`src/rtl/sd_spi_responder.sv`:
```
// SD-card SPI-mode responder: answers CMD0/8/17/41/55 and streams 512-byte blocks from a fetch port.
// Optional CRC7 command check is built when SD_RESP_CRC_CHECK_EN is defined.
module sd_spi_responder #(
    parameter int NCR        = 1,
    parameter int NAC        = 2,
    parameter int INIT_POLLS = 2
) (
    input  logic        clock,
    input  logic        reset,
    input  logic        sclk,
    input  logic        mosi,
    input  logic        ss,
    output logic        miso,
    output logic [31:0] mem_addr,
    output logic        mem_rd,
    input  logic [7:0]  mem_data,
    output logic        card_ready,
    output logic        cmd_strobe,
    output logic [5:0]  cmd_index,
    output logic [2:0]  debug_state
);
    typedef enum logic [2:0] {
        S_RX_CMD, S_NCR, S_R1, S_R7_TAIL, S_NAC, S_TOKEN, S_DATA, S_DCRC
    } state_t;

    // state names the next byte slot to be loaded at a byte boundary.
    state_t      state, state_next;
    logic [9:0]  cnt, cnt_next;
    logic [2:0]  sclk_q;
    logic [1:0]  mosi_q, ss_q;
    logic        active, sclk_rise, sclk_fall, byte_done, cmd_done, boundary;
    logic [2:0]  bit_cnt, cmd_cnt;
    logic [6:0]  rx_sr, tx_sr;
    logic [7:0]  rx_byte, tx_load, r1_q, data_buf;
    logic [37:0] cmd_sr;
    logic [5:0]  cmd_idx;
    logic [31:0] arg_q;
    logic        send_r7, send_data, rd_pend, fetch;
    logic        idle, app_cmd;
    logic [15:0] poll_cnt;
    logic [7:0]  r1_d;
    logic        r7_d, data_d, idle_d, app_d, ready_d, crc_ok;
    logic [15:0] poll_d;

    assign active      = ~ss_q[1];
    assign sclk_rise   = sclk_q[1] & ~sclk_q[2];
    assign sclk_fall   = ~sclk_q[1] & sclk_q[2];
    assign rx_byte     = {rx_sr, mosi_q[1]};
    assign byte_done   = active & sclk_rise & (bit_cnt == 3'd7);
    assign cmd_done    = byte_done & (state == S_RX_CMD) & (cmd_cnt == 3'd5);
    assign boundary    = active & sclk_fall & (bit_cnt == 3'd0);
    assign cmd_idx     = cmd_sr[37:32];
    assign debug_state = state;

`ifdef SD_RESP_CRC_CHECK_EN
    function automatic logic [6:0] crc7(input logic [39:0] d);
        logic [6:0] c;
        c = '0;
        for (int i = 39; i >= 0; i--) begin
            if (d[i] ^ c[6]) c = {c[5:0], 1'b0} ^ 7'h09;
            else             c = {c[5:0], 1'b0};
        end
        return c;
    endfunction
    // Index byte bits [7:6] are always 01 once a command has started.
    assign crc_ok = ({crc7({2'b01, cmd_sr}), 1'b1} == rx_byte);
`else
    assign crc_ok = 1'b1;
`endif

    // Command decode, applied only on the 6th byte of a command.
    always_comb begin
        r1_d    = {5'b0, 1'b1, 1'b0, idle};
        r7_d    = 1'b0;
        data_d  = 1'b0;
        idle_d  = idle;
        app_d   = 1'b0;
        poll_d  = poll_cnt;
        ready_d = card_ready;
        if (!crc_ok) begin
            r1_d  = {4'b0, 1'b1, 2'b0, idle};
            app_d = app_cmd;
        end else begin
            case (cmd_idx)
                6'd0: begin
                    r1_d = 8'h01; idle_d = 1'b1; poll_d = '0; ready_d = 1'b0;
                end
                6'd8:  begin r1_d = {7'b0, idle}; r7_d = 1'b1; end
                6'd55: begin r1_d = {7'b0, idle}; app_d = 1'b1; end
                6'd41: begin
                    if (app_cmd) begin
                        if (poll_cnt < 16'(INIT_POLLS)) begin
                            r1_d = 8'h01; poll_d = poll_cnt + 16'd1;
                        end else begin
                            r1_d = 8'h00; idle_d = 1'b0; ready_d = 1'b1;
                        end
                    end
                end
                6'd17: begin
                    if (idle) r1_d = 8'h05;
                    else begin r1_d = 8'h00; data_d = 1'b1; end
                end
                default: ;
            endcase
        end
    end

    // Next byte slot and the byte loaded into the transmit shifter at a boundary.
    always_comb begin
        state_next = state;
        cnt_next   = cnt;
        tx_load    = 8'hFF;
        fetch      = 1'b0;
        if (!active) begin
            state_next = S_RX_CMD;
            cnt_next   = '0;
        end else if (cmd_done) begin
            state_next = (NCR == 0) ? S_R1 : S_NCR;
            cnt_next   = '0;
        end else if (boundary) begin
            case (state)
                S_NCR: begin
                    if (cnt == 10'(NCR - 1)) begin state_next = S_R1; cnt_next = '0; end
                    else cnt_next = cnt + 10'd1;
                end
                S_R1: begin
                    tx_load  = r1_q;
                    cnt_next = '0;
                    if (send_r7)        state_next = S_R7_TAIL;
                    else if (send_data) state_next = (NAC == 0) ? S_TOKEN : S_NAC;
                    else                state_next = S_RX_CMD;
                end
                S_R7_TAIL: begin
                    case (cnt[1:0])
                        2'd2:    tx_load = {4'b0, arg_q[11:8]};
                        2'd3:    tx_load = arg_q[7:0];
                        default: tx_load = 8'h00;
                    endcase
                    if (cnt == 10'd3) begin state_next = S_RX_CMD; cnt_next = '0; end
                    else cnt_next = cnt + 10'd1;
                end
                S_NAC: begin
                    if (cnt == 10'(NAC - 1)) begin state_next = S_TOKEN; cnt_next = '0; end
                    else cnt_next = cnt + 10'd1;
                end
                S_TOKEN: begin
                    tx_load    = 8'hFE;
                    state_next = S_DATA;
                    cnt_next   = '0;
                    fetch      = 1'b1;
                end
                S_DATA: begin
                    tx_load = data_buf;
                    if (cnt == 10'd511) begin state_next = S_DCRC; cnt_next = '0; end
                    else begin cnt_next = cnt + 10'd1; fetch = 1'b1; end
                end
                S_DCRC: begin
                    if (cnt == 10'd1) begin state_next = S_RX_CMD; cnt_next = '0; end
                    else cnt_next = cnt + 10'd1;
                end
                default: ;
            endcase
        end
    end

    always_ff @(posedge clock) begin
        if (reset) begin
            state <= S_RX_CMD;
            cnt   <= '0;
        end else begin
            state <= state_next;
            cnt   <= cnt_next;
        end
    end

    // Fetch port: mem_rd is a one-cycle request for mem_addr; mem_data is taken
    // on the following cycle. Each byte is prefetched one byte slot ahead.
    always_ff @(posedge clock) begin
        if (reset) begin
            sclk_q <= '0; mosi_q <= '0; ss_q <= 2'b11;
            bit_cnt <= '0; cmd_cnt <= '0; rx_sr <= '0; cmd_sr <= '0;
            tx_sr <= '1; miso <= 1'b1; mem_rd <= 1'b0; rd_pend <= 1'b0;
            mem_addr <= '0; data_buf <= '0; arg_q <= '0; r1_q <= 8'hFF;
            send_r7 <= 1'b0; send_data <= 1'b0; cmd_strobe <= 1'b0; cmd_index <= '0;
            card_ready <= 1'b0; idle <= 1'b1; app_cmd <= 1'b0; poll_cnt <= '0;
        end else begin
            sclk_q     <= {sclk_q[1:0], sclk};
            mosi_q     <= {mosi_q[0], mosi};
            ss_q       <= {ss_q[0], ss};
            cmd_strobe <= 1'b0;
            mem_rd     <= fetch;
            rd_pend    <= mem_rd;
            if (fetch)   mem_addr <= arg_q + 32'(cnt_next);
            if (rd_pend) data_buf <= mem_data;
            if (!active) begin
                bit_cnt <= '0;
                cmd_cnt <= '0;
                miso    <= 1'b1;
                tx_sr   <= '1;
                mem_rd  <= 1'b0;
                rd_pend <= 1'b0;
            end else begin
                if (sclk_rise) begin
                    bit_cnt <= bit_cnt + 3'd1;
                    rx_sr   <= rx_byte[6:0];
                end
                if (byte_done && state == S_RX_CMD && (cmd_cnt != 3'd0 || rx_byte[7:6] == 2'b01)) begin
                    if (cmd_cnt == 3'd5) begin
                        cmd_cnt    <= '0;
                        cmd_strobe <= 1'b1;
                        cmd_index  <= cmd_idx;
                        arg_q      <= cmd_sr[31:0];
                        r1_q       <= r1_d;
                        send_r7    <= r7_d;
                        send_data  <= data_d;
                        idle       <= idle_d;
                        app_cmd    <= app_d;
                        poll_cnt   <= poll_d;
                        card_ready <= ready_d;
                    end else begin
                        cmd_cnt <= cmd_cnt + 3'd1;
                        cmd_sr  <= {cmd_sr[29:0], rx_byte};
                    end
                end
                if (boundary) begin
                    miso  <= tx_load[7];
                    tx_sr <= tx_load[6:0];
                end else if (sclk_fall) begin
                    miso  <= tx_sr[6];
                    tx_sr <= {tx_sr[5:0], 1'b1};
                end
            end
        end
    end
endmodule

```
`config.mk`:
```
export PLATFORM = ihp-sg13g2
export DESIGN_NAME = sd_spi_responder
export DESIGN_NICKNAME = d
export VERILOG_FILES = /design/src/rtl/sd_spi_responder.sv
export SDC_FILE = /design/constraint.sdc
export NUM_CORES = 1
export LEC_CHECK = 0
export BUFFER_PORTS_ARGS = -buffer_cell sg13g2_buf_2
export CORE_UTILIZATION = 24
export DETAILED_ROUTE_END_ITERATION = 6
export REMOVE_ABC_BUFFERS = 1
export SYNTH_ARGS = -nofsm -noshare
export SYNTH_HDL_FRONTEND = slang
export SYNTH_SLANG_ARGS = --single-unit
```
`constraint.sdc`:
```
create_clock -name clock -period 2.8 [get_ports clock]
set_clock_uncertainty 0.1 [all_clocks]
set_input_delay 0.28 -clock clock [delete_from_list [all_inputs] [get_ports clock]]
set_output_delay 0.28 -clock clock [all_outputs]
set_load 0.02 [all_outputs]
```
`ihp-sg13g2_excerpts/config.mk`:
```
# Some lines of ihp-sg13g2/config.mk
# The design's config.mk overrides what is set with ?=.
export DONT_USE_CELLS += \
sg13g2_lgcp_1 \
sg13g2_sighold \
sg13g2_slgcp_1 \
sg13g2_dfrbp_2
export MIN_ROUTING_LAYER    ?= Metal2
export MAX_ROUTING_LAYER    ?= Metal5
```
`ihp-sg13g2_excerpts/tech.lef`:
```
# Some lines of ihp-sg13g2/lef/sg13g2_tech.lef
LAYER Metal1
  TYPE ROUTING ;
  DIRECTION HORIZONTAL ;
  PITCH 0.42 ;
  WIDTH 0.16 ;
END Metal1
LAYER Metal2
  TYPE ROUTING ;
  DIRECTION VERTICAL ;
  PITCH 0.48 ;
  WIDTH 0.20 ;
END Metal2
LAYER Metal3
  TYPE ROUTING ;
  DIRECTION HORIZONTAL ;
  PITCH 0.42 ;
  WIDTH 0.20 ;
END Metal3
LAYER Metal4
  TYPE ROUTING ;
  DIRECTION VERTICAL ;
  PITCH 0.48 ;
  WIDTH 0.20 ;
END Metal4
LAYER Metal5
  TYPE ROUTING ;
  DIRECTION HORIZONTAL ;
  PITCH 0.42 ;
  WIDTH 0.20 ;
END Metal5
# Some lines of ihp-sg13g2/lef/sg13g2_stdcell.lef
SITE CoreSite
  CLASS CORE ;
  SIZE 0.48 BY 3.78 ;
END CoreSite
```
`ihp-sg13g2_excerpts/setRC.tcl`:
```
# Some lines of ihp-sg13g2/setRC.tcl
# Resistance in kohm and capacitance in pF, per um of wire. Final timing uses extracted values instead.
set_layer_rc -layer Metal2 -resistance 2.53519E-03 -capacitance 1.69121E-04
set_layer_rc -layer Metal3 -resistance 1.54329E-03 -capacitance 1.82832E-04
set_layer_rc -layer Metal4 -resistance 6.31424E-04 -capacitance 1.66454E-04
set_layer_rc -layer Metal5 -resistance 6.84051E-04 -capacitance 8.57431E-05
set_wire_rc -signal -resistance 2.07259E-03 -capacitance 1.73072E-04
set_wire_rc -clock -resistance 2.48603E-03 -capacitance 1.44812E-04
```
`ihp-sg13g2_excerpts/cells.lib`:
```
/* An excerpt, not the whole library; the values are those that the flow read. It holds, for a
   selection of cell families, the type with the most total area after synthesis. It also covers
   part of the worst setup path after synthesis. Delay tables are given for some arcs of that path,
   cut to the rows and columns near its slews and loads. Everything else is left out. */
/* ihp-sg13g2/lib/sg13g2_stdcell_typ_1p20V_25C.lib */
library (sg13g2_stdcell_typ_1p20V_25C) {
  delay_model : table_lookup;
  capacitive_load_unit (1,pf);
  leakage_power_unit : "1pW";
  time_unit : "1ns";
  voltage_unit : "1V";
  nom_temperature : 25;
  nom_voltage : 1.2;
  operating_conditions (sg13g2_stdcell_typ_1p20V_25C) {
    process : 1;
    temperature : 25;
    voltage : 1.2;
  }
  lu_table_template (TIMING_DELAY_7x7ds1) {
    variable_1 : input_net_transition;
    variable_2 : total_output_net_capacitance;
  }
  cell (sg13g2_a21oi_1) {
    area : 9.072;
    cell_leakage_power : 114.477;
    pin (Y) {
      direction : "output";
      function : "!((A1*A2)+B1)";
      max_capacitance : 0.3;
    }
    pin (A1) {
      direction : "input";
      capacitance : 0.00301392;
      rise_capacitance : 0.00298592;
      fall_capacitance : 0.00304192;
    }
    pin (A2) {
      direction : "input";
      capacitance : 0.00304949;
      rise_capacitance : 0.00309582;
      fall_capacitance : 0.00300316;
    }
    pin (B1) {
      direction : "input";
      capacitance : 0.00287829;
      rise_capacitance : 0.0029488;
      fall_capacitance : 0.00280779;
    }
  }
  cell (sg13g2_buf_1) {
    area : 7.2576;
    cell_leakage_power : 110.317;
    pin (X) {
      direction : "output";
      function : "A";
      max_capacitance : 0.3;
    }
    pin (A) {
      direction : "input";
      capacitance : 0.00226339;
      rise_capacitance : 0.00229273;
      fall_capacitance : 0.00223405;
    }
  }
  cell (sg13g2_buf_2) {
    area : 9.072;
    pin (X) {
      direction : "output";
      function : "A";
      max_capacitance : 0.6;
      timing () {
        related_pin : "A";
        timing_sense : positive_unate;
        timing_type : combinational;
        cell_rise (TIMING_DELAY_7x7ds1) {
          index_1 ("0.0186, 0.0966");
          index_2 ("0.001, 0.0468");
          values ( \
            "0.0560683, 0.126202", \
            "0.0935084, 0.164723" \
          );
        }
      }
    }
    pin (A) {
      direction : "input";
      capacitance : 0.00261926;
      rise_capacitance : 0.002663;
      fall_capacitance : 0.00257552;
    }
  }
  cell (sg13g2_dfrbpq_1) {
    area : 48.9888;
    cell_leakage_power : 510.516;
    pin (Q) {
      direction : "output";
      function : "IQ";
      max_capacitance : 0.3;
    }
    pin (CLK) {
      direction : "input";
      capacitance : 0.00276968;
      rise_capacitance : 0.00296935;
      fall_capacitance : 0.00253673;
    }
    pin (D) {
      direction : "input";
      capacitance : 0.00141962;
      rise_capacitance : 0.00140953;
      fall_capacitance : 0.00142972;
    }
    pin (RESET_B) {
      direction : "input";
      capacitance : 0.00508666;
      rise_capacitance : 0.00509659;
      fall_capacitance : 0.00507838;
    }
    ff (IQ,IQN) {
      clear : "RESET_B'";
      clocked_on : "CLK";
      next_state : "D";
    }
  }
  cell (sg13g2_nand2_1) {
    area : 7.2576;
    cell_leakage_power : 81.2456;
    pin (Y) {
      direction : "output";
      function : "!(A*B)";
      max_capacitance : 0.3;
    }
    pin (A) {
      direction : "input";
      capacitance : 0.00288593;
      rise_capacitance : 0.00292764;
      fall_capacitance : 0.00284422;
    }
    pin (B) {
      direction : "input";
      capacitance : 0.00297812;
      rise_capacitance : 0.00309603;
      fall_capacitance : 0.0028602;
    }
  }
  cell (sg13g2_nand3b_1) {
    area : 12.7008;
    pin (Y) {
      direction : "output";
      function : "!(!A_N*B*C)";
      max_capacitance : 0.3;
      timing () {
        related_pin : "A_N";
        timing_sense : positive_unate;
        timing_type : combinational;
        cell_rise (TIMING_DELAY_7x7ds1) {
          index_1 ("0.0186, 0.0966");
          index_2 ("0.001, 0.0234, 0.039");
          values ( \
            "0.0549079, 0.1195, 0.162832", \
            "0.088347, 0.153572, 0.19705" \
          );
        }
      }
    }
    pin (A_N) {
      direction : "input";
      capacitance : 0.00222256;
      rise_capacitance : 0.00225252;
      fall_capacitance : 0.00219259;
    }
    pin (B) {
      direction : "input";
      capacitance : 0.00297309;
      rise_capacitance : 0.00307879;
      fall_capacitance : 0.00286738;
    }
    pin (C) {
      direction : "input";
      capacitance : 0.00298984;
      rise_capacitance : 0.00311115;
      fall_capacitance : 0.00286853;
    }
  }
  cell (sg13g2_nor3_2) {
    area : 16.3296;
    pin (Y) {
      direction : "output";
      function : "!(A+B+C)";
      max_capacitance : 0.6;
      timing () {
        related_pin : "B";
        timing_sense : negative_unate;
        timing_type : combinational;
        cell_rise (TIMING_DELAY_7x7ds1) {
          index_1 ("0.0186, 0.0966");
          index_2 ("0.001, 0.0468");
          values ( \
            "0.0646975, 0.269395", \
            "0.0892436, 0.298488" \
          );
        }
      }
    }
    pin (A) {
      direction : "input";
      capacitance : 0.00575969;
      rise_capacitance : 0.00569391;
      fall_capacitance : 0.00582547;
    }
    pin (B) {
      direction : "input";
      capacitance : 0.0057518;
      rise_capacitance : 0.00575015;
      fall_capacitance : 0.00575344;
    }
    pin (C) {
      direction : "input";
      capacitance : 0.00557185;
      rise_capacitance : 0.00574315;
      fall_capacitance : 0.00540054;
    }
  }
  cell (sg13g2_o21ai_1) {
    area : 9.072;
    cell_leakage_power : 126.64;
    pin (Y) {
      direction : "output";
      function : "!((A1+A2)*B1)";
      max_capacitance : 0.3;
      timing () {
        related_pin : "A1";
        timing_sense : negative_unate;
        timing_type : combinational;
        cell_rise (TIMING_DELAY_7x7ds1) {
          index_1 ("0.0186, 0.0966, 0.174");
          index_2 ("0.001, 0.0234");
          values ( \
            "0.0668415, 0.223627", \
            "0.0953483, 0.256032", \
            "0.113884, 0.283765" \
          );
        }
      }
    }
    pin (A1) {
      direction : "input";
      capacitance : 0.00337155;
      rise_capacitance : 0.00346418;
      fall_capacitance : 0.00327892;
    }
    pin (A2) {
      direction : "input";
      capacitance : 0.0033406;
      rise_capacitance : 0.00352754;
      fall_capacitance : 0.00315366;
    }
    pin (B1) {
      direction : "input";
      capacitance : 0.00320963;
      rise_capacitance : 0.00329962;
      fall_capacitance : 0.00311964;
    }
  }
}
```
# == Word-level counts from Yosys, hierarchy flattened ==
# Index checks and enable logic that the tools add are counted.
# totals
regBits,189
latchBits,0
ram_bits,0
romBits,0
inputBits,13
output_inout_bits,45
elab_cells,152
n_memories,0
# op_classes
addsub,5
multipliers,0
n_div,0
n_lt_le_gt_ge,1
n_eq_ne,32
shift,0
mux,49
bitwise,13
reduce_logical,26
# ops
cell,n
10-bit two-way mux,7
10-bit case mux with 5 select lines,1
32-bit by 10-bit adder with 32-bit output,1
16-bit two-way mux,2
16-bit case mux with 2 select lines,1
8-bit case mux with 4 select lines,1
3-bit two-way mux,10
3-bit case mux with 7 select lines,1
"3-bit equality test, second input constant",6
1-bit two-way mux,18
"16-bit by 1-bit adder with 16-bit output, second input constant",1
"16-bit by 2-bit < comparator with 1-bit output, second input constant",1
"2-bit != test, second input constant",8
8-bit case mux with 2 select lines,1
"3-bit != test, second input constant",5
7-bit two-way mux,2
7-bit AND reduction,2
"6-bit equality test, second input constant",2
3-bit case mux with 4 select lines,1
6-bit AND reduction,2
"10-bit by 1-bit adder with 10-bit output, second input constant",1
"10-bit by 1-bit equality test with 1-bit output, second input constant",1
"10-bit by 2-bit equality test with 1-bit output, second input constant",1
"10-bit by 9-bit equality test with 1-bit output, second input constant",1
24 further kinds,49

# == Longest topological paths before layout ==
# depth
depth_word,9
depth_mapped,19
depth_no_buf,11

# == Worst setup path after synthesis ==
# Ideal clock, no wire load.
# synth_timing
path_type,reg-to-reg
start,register state[1] (netlist: debug_state[1])
end,register mem_addr[22]
setup_ns,0.126
arrival_ns,2.119
slack_ns,0.455
path_stages_with_launch,19
path_buffers,7
period_less_slack_ns,2.345
path_cell_list,dfrbpq_1 -> buf_4 -> nand3b_1 -> buf_2 -> and4_1 -> buf_8 -> nand4_1 -> a221oi_1 -> a221oi_1 -> buf_4 -> o21ai_1 -> nand4_1 -> nand3_1 -> buf_4 -> nand4_1 -> buf_2 -> buf_4 -> and3_1 -> nor3_2
# synth_via
elab_chain_len,7
# synth_rtl
item,line_no,text
start: declaration,27,"state_t state, state_next;"
start signal: assignment,171,state <= state_next;
3-bit by 2-bit equality test with 1-bit output or 3-bit equality test (tied branches),121,case (state)
2-bit OR reduction (no source line),-,
10-bit case mux with 5 select lines,121,
10-bit two-way mux,120,end else if (boundary) begin
10-bit two-way mux,117,end else if (cmd_done) begin
10-bit two-way mux,114,if (!active) begin
32-bit by 10-bit adder with 32-bit output,193,if (fetch) mem_addr <= arg_q + 32'(cnt_next);
end signal: assignment,193,
end: declaration,14,"output logic [31:0] mem_addr,"
# Several ways; a longest one is shown, not always the timed one.
# A chain may end at the register's enable or synchronous reset.

# == Worst setup path in the final report ==
# layout_timing
start,register state[0] (netlist: debug_state[0])
end,register mem_addr[9]
# Same word-level chain as after synthesis.

# == Cells and area after synthesis, for the excerpt's cell types ==
# synth_cells_by_type
cell_type,n,area_um2
dfrbpq_1,184,9013.9
nand2_1,246,1785.4
a21oi_1,142,1288.2
o21ai_1,68,616.9
buf_1,81,587.9
nand3b_1,18,228.6
buf_2,19,172.4
nor3_2,1,16.3
other types (27),456,4800.7
total,1215,18510.3

# == Worst setup path after synthesis, arc by arc ==
# Ideal clock, no wire load.
# synth_path_start
path_type,reg-to-reg
launch_clock_arrival_ns,0.0000
# synth_arcs
cell_type,arc,edge_in_out,input_transition_ns,load_cap_pF,arc_delay_ns,t_out_ns
dfrbpq_1,CLK->Q,rise->rise,0.0000,0.0239,0.2137,0.2137
buf_4,A->X,rise->rise,0.1050,0.0239,0.1348,0.3485
nand3b_1,A_N->Y,rise->rise,0.0440,0.0027,0.0706,0.4192
buf_2,A->X,rise->rise,0.0359,0.0189,0.0918,0.5110
and4_1,D->X,rise->rise,0.0503,0.0087,0.1796,0.6906
buf_8,A->X,rise->rise,0.0608,0.0152,0.0819,0.7725
nand4_1,C->Y,rise->fall,0.0232,0.0058,0.1192,0.8917
a221oi_1,A1->Y,fall->rise,0.1058,0.0055,0.1782,1.0698
a221oi_1,C1->Y,rise->fall,0.1396,0.0036,0.0674,1.1373
buf_4,A->X,fall->fall,0.0740,0.0178,0.1008,1.2380
o21ai_1,A1->Y,fall->rise,0.0304,0.0088,0.1258,1.3638
nand4_1,D->Y,rise->fall,0.1270,0.0029,0.1314,1.4952
nand3_1,B->Y,fall->rise,0.0860,0.0039,0.0632,1.5584
buf_4,A->X,rise->rise,0.0459,0.0245,0.1048,1.6631
nand4_1,C->Y,rise->fall,0.0424,0.0026,0.0996,1.7628
buf_2,A->X,fall->fall,0.0829,0.0136,0.1081,1.8709
buf_4,A->X,fall->fall,0.0358,0.0256,0.0878,1.9587
and3_1,C->X,fall->fall,0.0348,0.0058,0.0896,2.0483
nor3_2,B->Y,fall->rise,0.0314,0.0014,0.0706,2.1189
# synth_capture
arrival_ns,2.1189
required_time_ns,2.5742
slack_ns,0.4553

==> results.py <==
metrics = {
    "logic_synthesis": {
        "ys_seq_area_share_pct": 48.7,
        "yosysTopAreaCellShare_pct": 48.7,
        "netlist_instances": 1215,
        "yosys.area.top_type": "dfrbpq_1",
        "synth-main-ff-cell": "dfrbpq_1",
        "synth_area_leaders": "dfrbpq_1 49%, nand2_1 9.6%, a21oi_1 7.0%",
        "yosys.cell_types.count": 35,
        "syn_area_um2": 18500,
        "synth_warnings": 1,
        "ys_ff_latch": 184,
        "syn_avg_cell_area_um2": 15.2,
    },
    "timing": {
        "post-route-min-period_ns": 2.61,
        "maxSlewHeadroom_pct": 83.6,
        "layout_setup_ws_ns": 0.191,
        "worst_pin_slew_ns": 0.410,
        "tns_ns": 0,
        "rsz0062_at_grt": "true",
        "drv_fanout": 1,
        "finalCritPeriodShare_pct": 93.2,
        "hold_ws_ns": 0.0474,
        "clock.fmax_mhz": 383,
        "finalHoldViolations": 0,
        "slew_viol_final": 0,
        "finalSetupViolations": 0,
    },
    "setup_path": {
        "required_ns": 2.86,
        "cp-start-kind": "flip-flop",
        "path_max_fanout": 8,
        "crit_chain": "buf_1, or2_2, and4_1, nand4_1, a221oi_1, a221oi_1, buf_1, a221oi_1, buf_2, or2_1, a22oi_1, a221oi_1, o21ai_1, o21ai_1",
        "crit_path_end_kind": "flip-flop",
        "cpPeakStageDelay_ns": 0.23,
        "critPathKind": "reg2reg",
        "worstPathArrival_ns": 2.67,
        "crit_top_cell": "a221oi_1",
        "critPathSlowestCell": "dfrbpq_1",
    },
    "cells_and_area": {
        "design_area_um2": 22400,
        "antenna_cells": 0,
        "final_nets": 1520,
        "stdcell_count": 1513,
        "area_growth_pct": 21.3,
        "drive_gt1_share_pct": 8.46,
    },
    "outcome": {
        "status": "complete, but fails checks",
        "violations": "fanout limit",
    },
    "grt": {
        "grt_pass1_vias": 9016,
        "grt_first_pass_wirelength_um": 58100,
        "grt_max_degree": 17,
        "grt_antenna_before_repair": 0,
        "grt_use_total_pct": 4.95,
        "grt_overflow": 0,
    },
    "route": {
        "wl_metal3_um": 16000,
        "wl_metal2_um": 19600,
        "drtIter0Drc": 647,
        "drt_wl_total_um": 37100,
        "ant_nets": 0,
        "wl_metal4_um": 1440,
        "dr.pass1.iters": 5,
        "wl_per_cell_um": 24.5,
        "vias_per_cell": 5.94,
        "vias": 8985,
        "drc": 0,
    },
    "floorplan": {
        "die_w_um": 313,
        "tap_cells": 0,
        "dieArea_um2": 97800,
        "rows": 73,
        "io_pins": 58,
        "die_h_um": 313,
        "initial_core_util_pct": 24.2,
        "coreArea_um2": 76600,
    },
    "placed_design": {
        "gp_congestion": 0.450,
        "preCtsSetupSlack_ns": 0.135,
        "io_buffer_count": 57,
        "dpl_cell_area_um2": 20100,
        "place_inst": 1450,
        "place_hpwl_um": 28800,
    },
    "cts": {
        "clock_latency_ns": 0.29,
        "max-clock-path-buffers": 3,
        "cts.clk_slew.worst_paths_ns": 0.02,
        "hold_buffers": 0,
        "cts_tree": "built",
        "numCtsBuffers": 49,
        "cts-root-buf": "buf_16",
        "htreeDepth": 5,
        "numClockSinks": 184,
    },
    "hold_path": {
        "hold_path.class": "in2reg",
    },
    "power_and_ir_drop": {
        "irDropWorstVdd_mv": 5.17,
        "powerDensity_nw_per_um2": 319,
        "cellLeakagePower_nw": 3480,
    },
    "run": {
        "drv_cap": 0,
    },
}
-- state kept, by name (all words and copies together) (netlist names), 2 cells and up --
| register | cells |
|---|---|
| cmd_sr | 38 |
| arg_q | 32 |
| mem_addr | 32 |
| poll_cnt | 16 |
| cnt | 10 |
| data_buf | 8 |
| rx_sr | 7 |
| tx_sr | 7 |
| cmd_index | 6 |
| bit_cnt | 3 |
| cmd_cnt | 3 |
| debug_state | 3 |
| r1_q | 3 |
| sclk_q | 3 |
| mosi_q | 2 |
| ss_q | 2 |
-- through the flow --
step,util (%),power [W]
floorplan,-,0.00361
global placement,26.3,0.00365
detailed placement,26.3,0.00365
CTS,29.2,0.00721
global route,29.3,0.00733
finish,29.3,0.00717
-- power breakdown --
part           internal [W]  switching (W)
logic             0.0000164      0.0000694
registers           0.00354     0.00000208
clock network       0.00254       0.000995
-- layout by cell type (no fill, tap or decap), drive strengths merged --
master	count
a21o	12
or4	1
a22oi	5
tiehi	184
nand2b	23
o21ai	68
and4	8
nor4	19
or3	6
nand4	31
nand3	58
xnor2	11
inv	41
mux4	1
buf	225
nor2	78
dfrbpq	184
a21oi	142
xor2	4
nand2	246
nor3	30
or2	9
a221oi	22
mux2	23
nor2b	23
nand3b	18
and2	24
and3	17
-- synth_stat cells (4+ instances only) --
cell type / instances
dfrbpq_1: 184
mux2_1: 23
a221oi_1: 22
nand4_1: 31
xor2_1: 4
a22oi_1: 5
o21ai_1: 68
nor2_1: 78
buf_1: 81
and4_1: 8
buf_8: 6
nand3b_1: 18
xnor2_1: 11
buf_4: 12
inv_1: 33
nor4_1: 14
and3_1: 17
or3_1: 5
a21o_1: 12
nand2_1: 246
nor4_2: 5
nand2b_1: 23
nor2b_1: 22
a21oi_1: 142
nand3_1: 58
or2_1: 9
buf_2: 19
and2_1: 24
nor3_1: 29
-- layer usage --
metal	track usage [%]	up-vias	part of all wire, %
Metal3	7.73	232	43
Metal5	0	-	0.12
Metal4	0.0823	2	3.9
Metal2	12.5	4043	53
Metal1	-	4708	-
-- timing repair --
| action | 4_1_cts | 5_1_grt |
|---|---|---|
| setup endpoints to repair | 0 | 20 |
| setup buffers | 0 | 6 |
| resized for setup | 0 | 3 |
-- cells by family after synthesis --
logic type      share of synthesized area (%)
other cells                            0.0392
flops                                    48.7
compound gates                           13.1
xor+xnor                                 1.18
buf+inv                                  6.78
mux                                      2.46
simple gates                             27.7
-- critical path, delay by kind of cell, from the launching register on --
| family | cells | cell delay (ns) |
|---|---|---|
| DFF | 1 | 0.23 |
| buffers and inverters | 3 | 0.41 |
| AOI/OAI and AO/OA | 7 | 1.07 |
| and+or+nand+nor | 4 | 0.67 |
-- layout make-up --
cell class / count / area (um2)
clock buffer: 49 / 2220
clock inverter: 8 / 43.5
fill: 5140 / 54100
inverter: 33 / 180
multi-input combinational: 879 / 8240
sequential: 184 / 9010
tie: 184 / 1340
timing repair buffer: 176 / 1410
-- worst paths after layout --
| path | cells after the start | start | to | slack, ns |
|---|---|---|---|---|
| setup / recovery | 14 | debug_state[0] | mem_addr[9] | 0.19 |
| hold / removal | 2 | sclk | sclk_q[0] | 0.05 |
| setup reg to reg | 14 | debug_state[0] | mem_addr[9] | 0.19 |
| hold reg to reg | 1 | sclk_q[0] | sclk_q[1] | 0.16 |
Note: power is estimated with default switching activity, not from simulation.
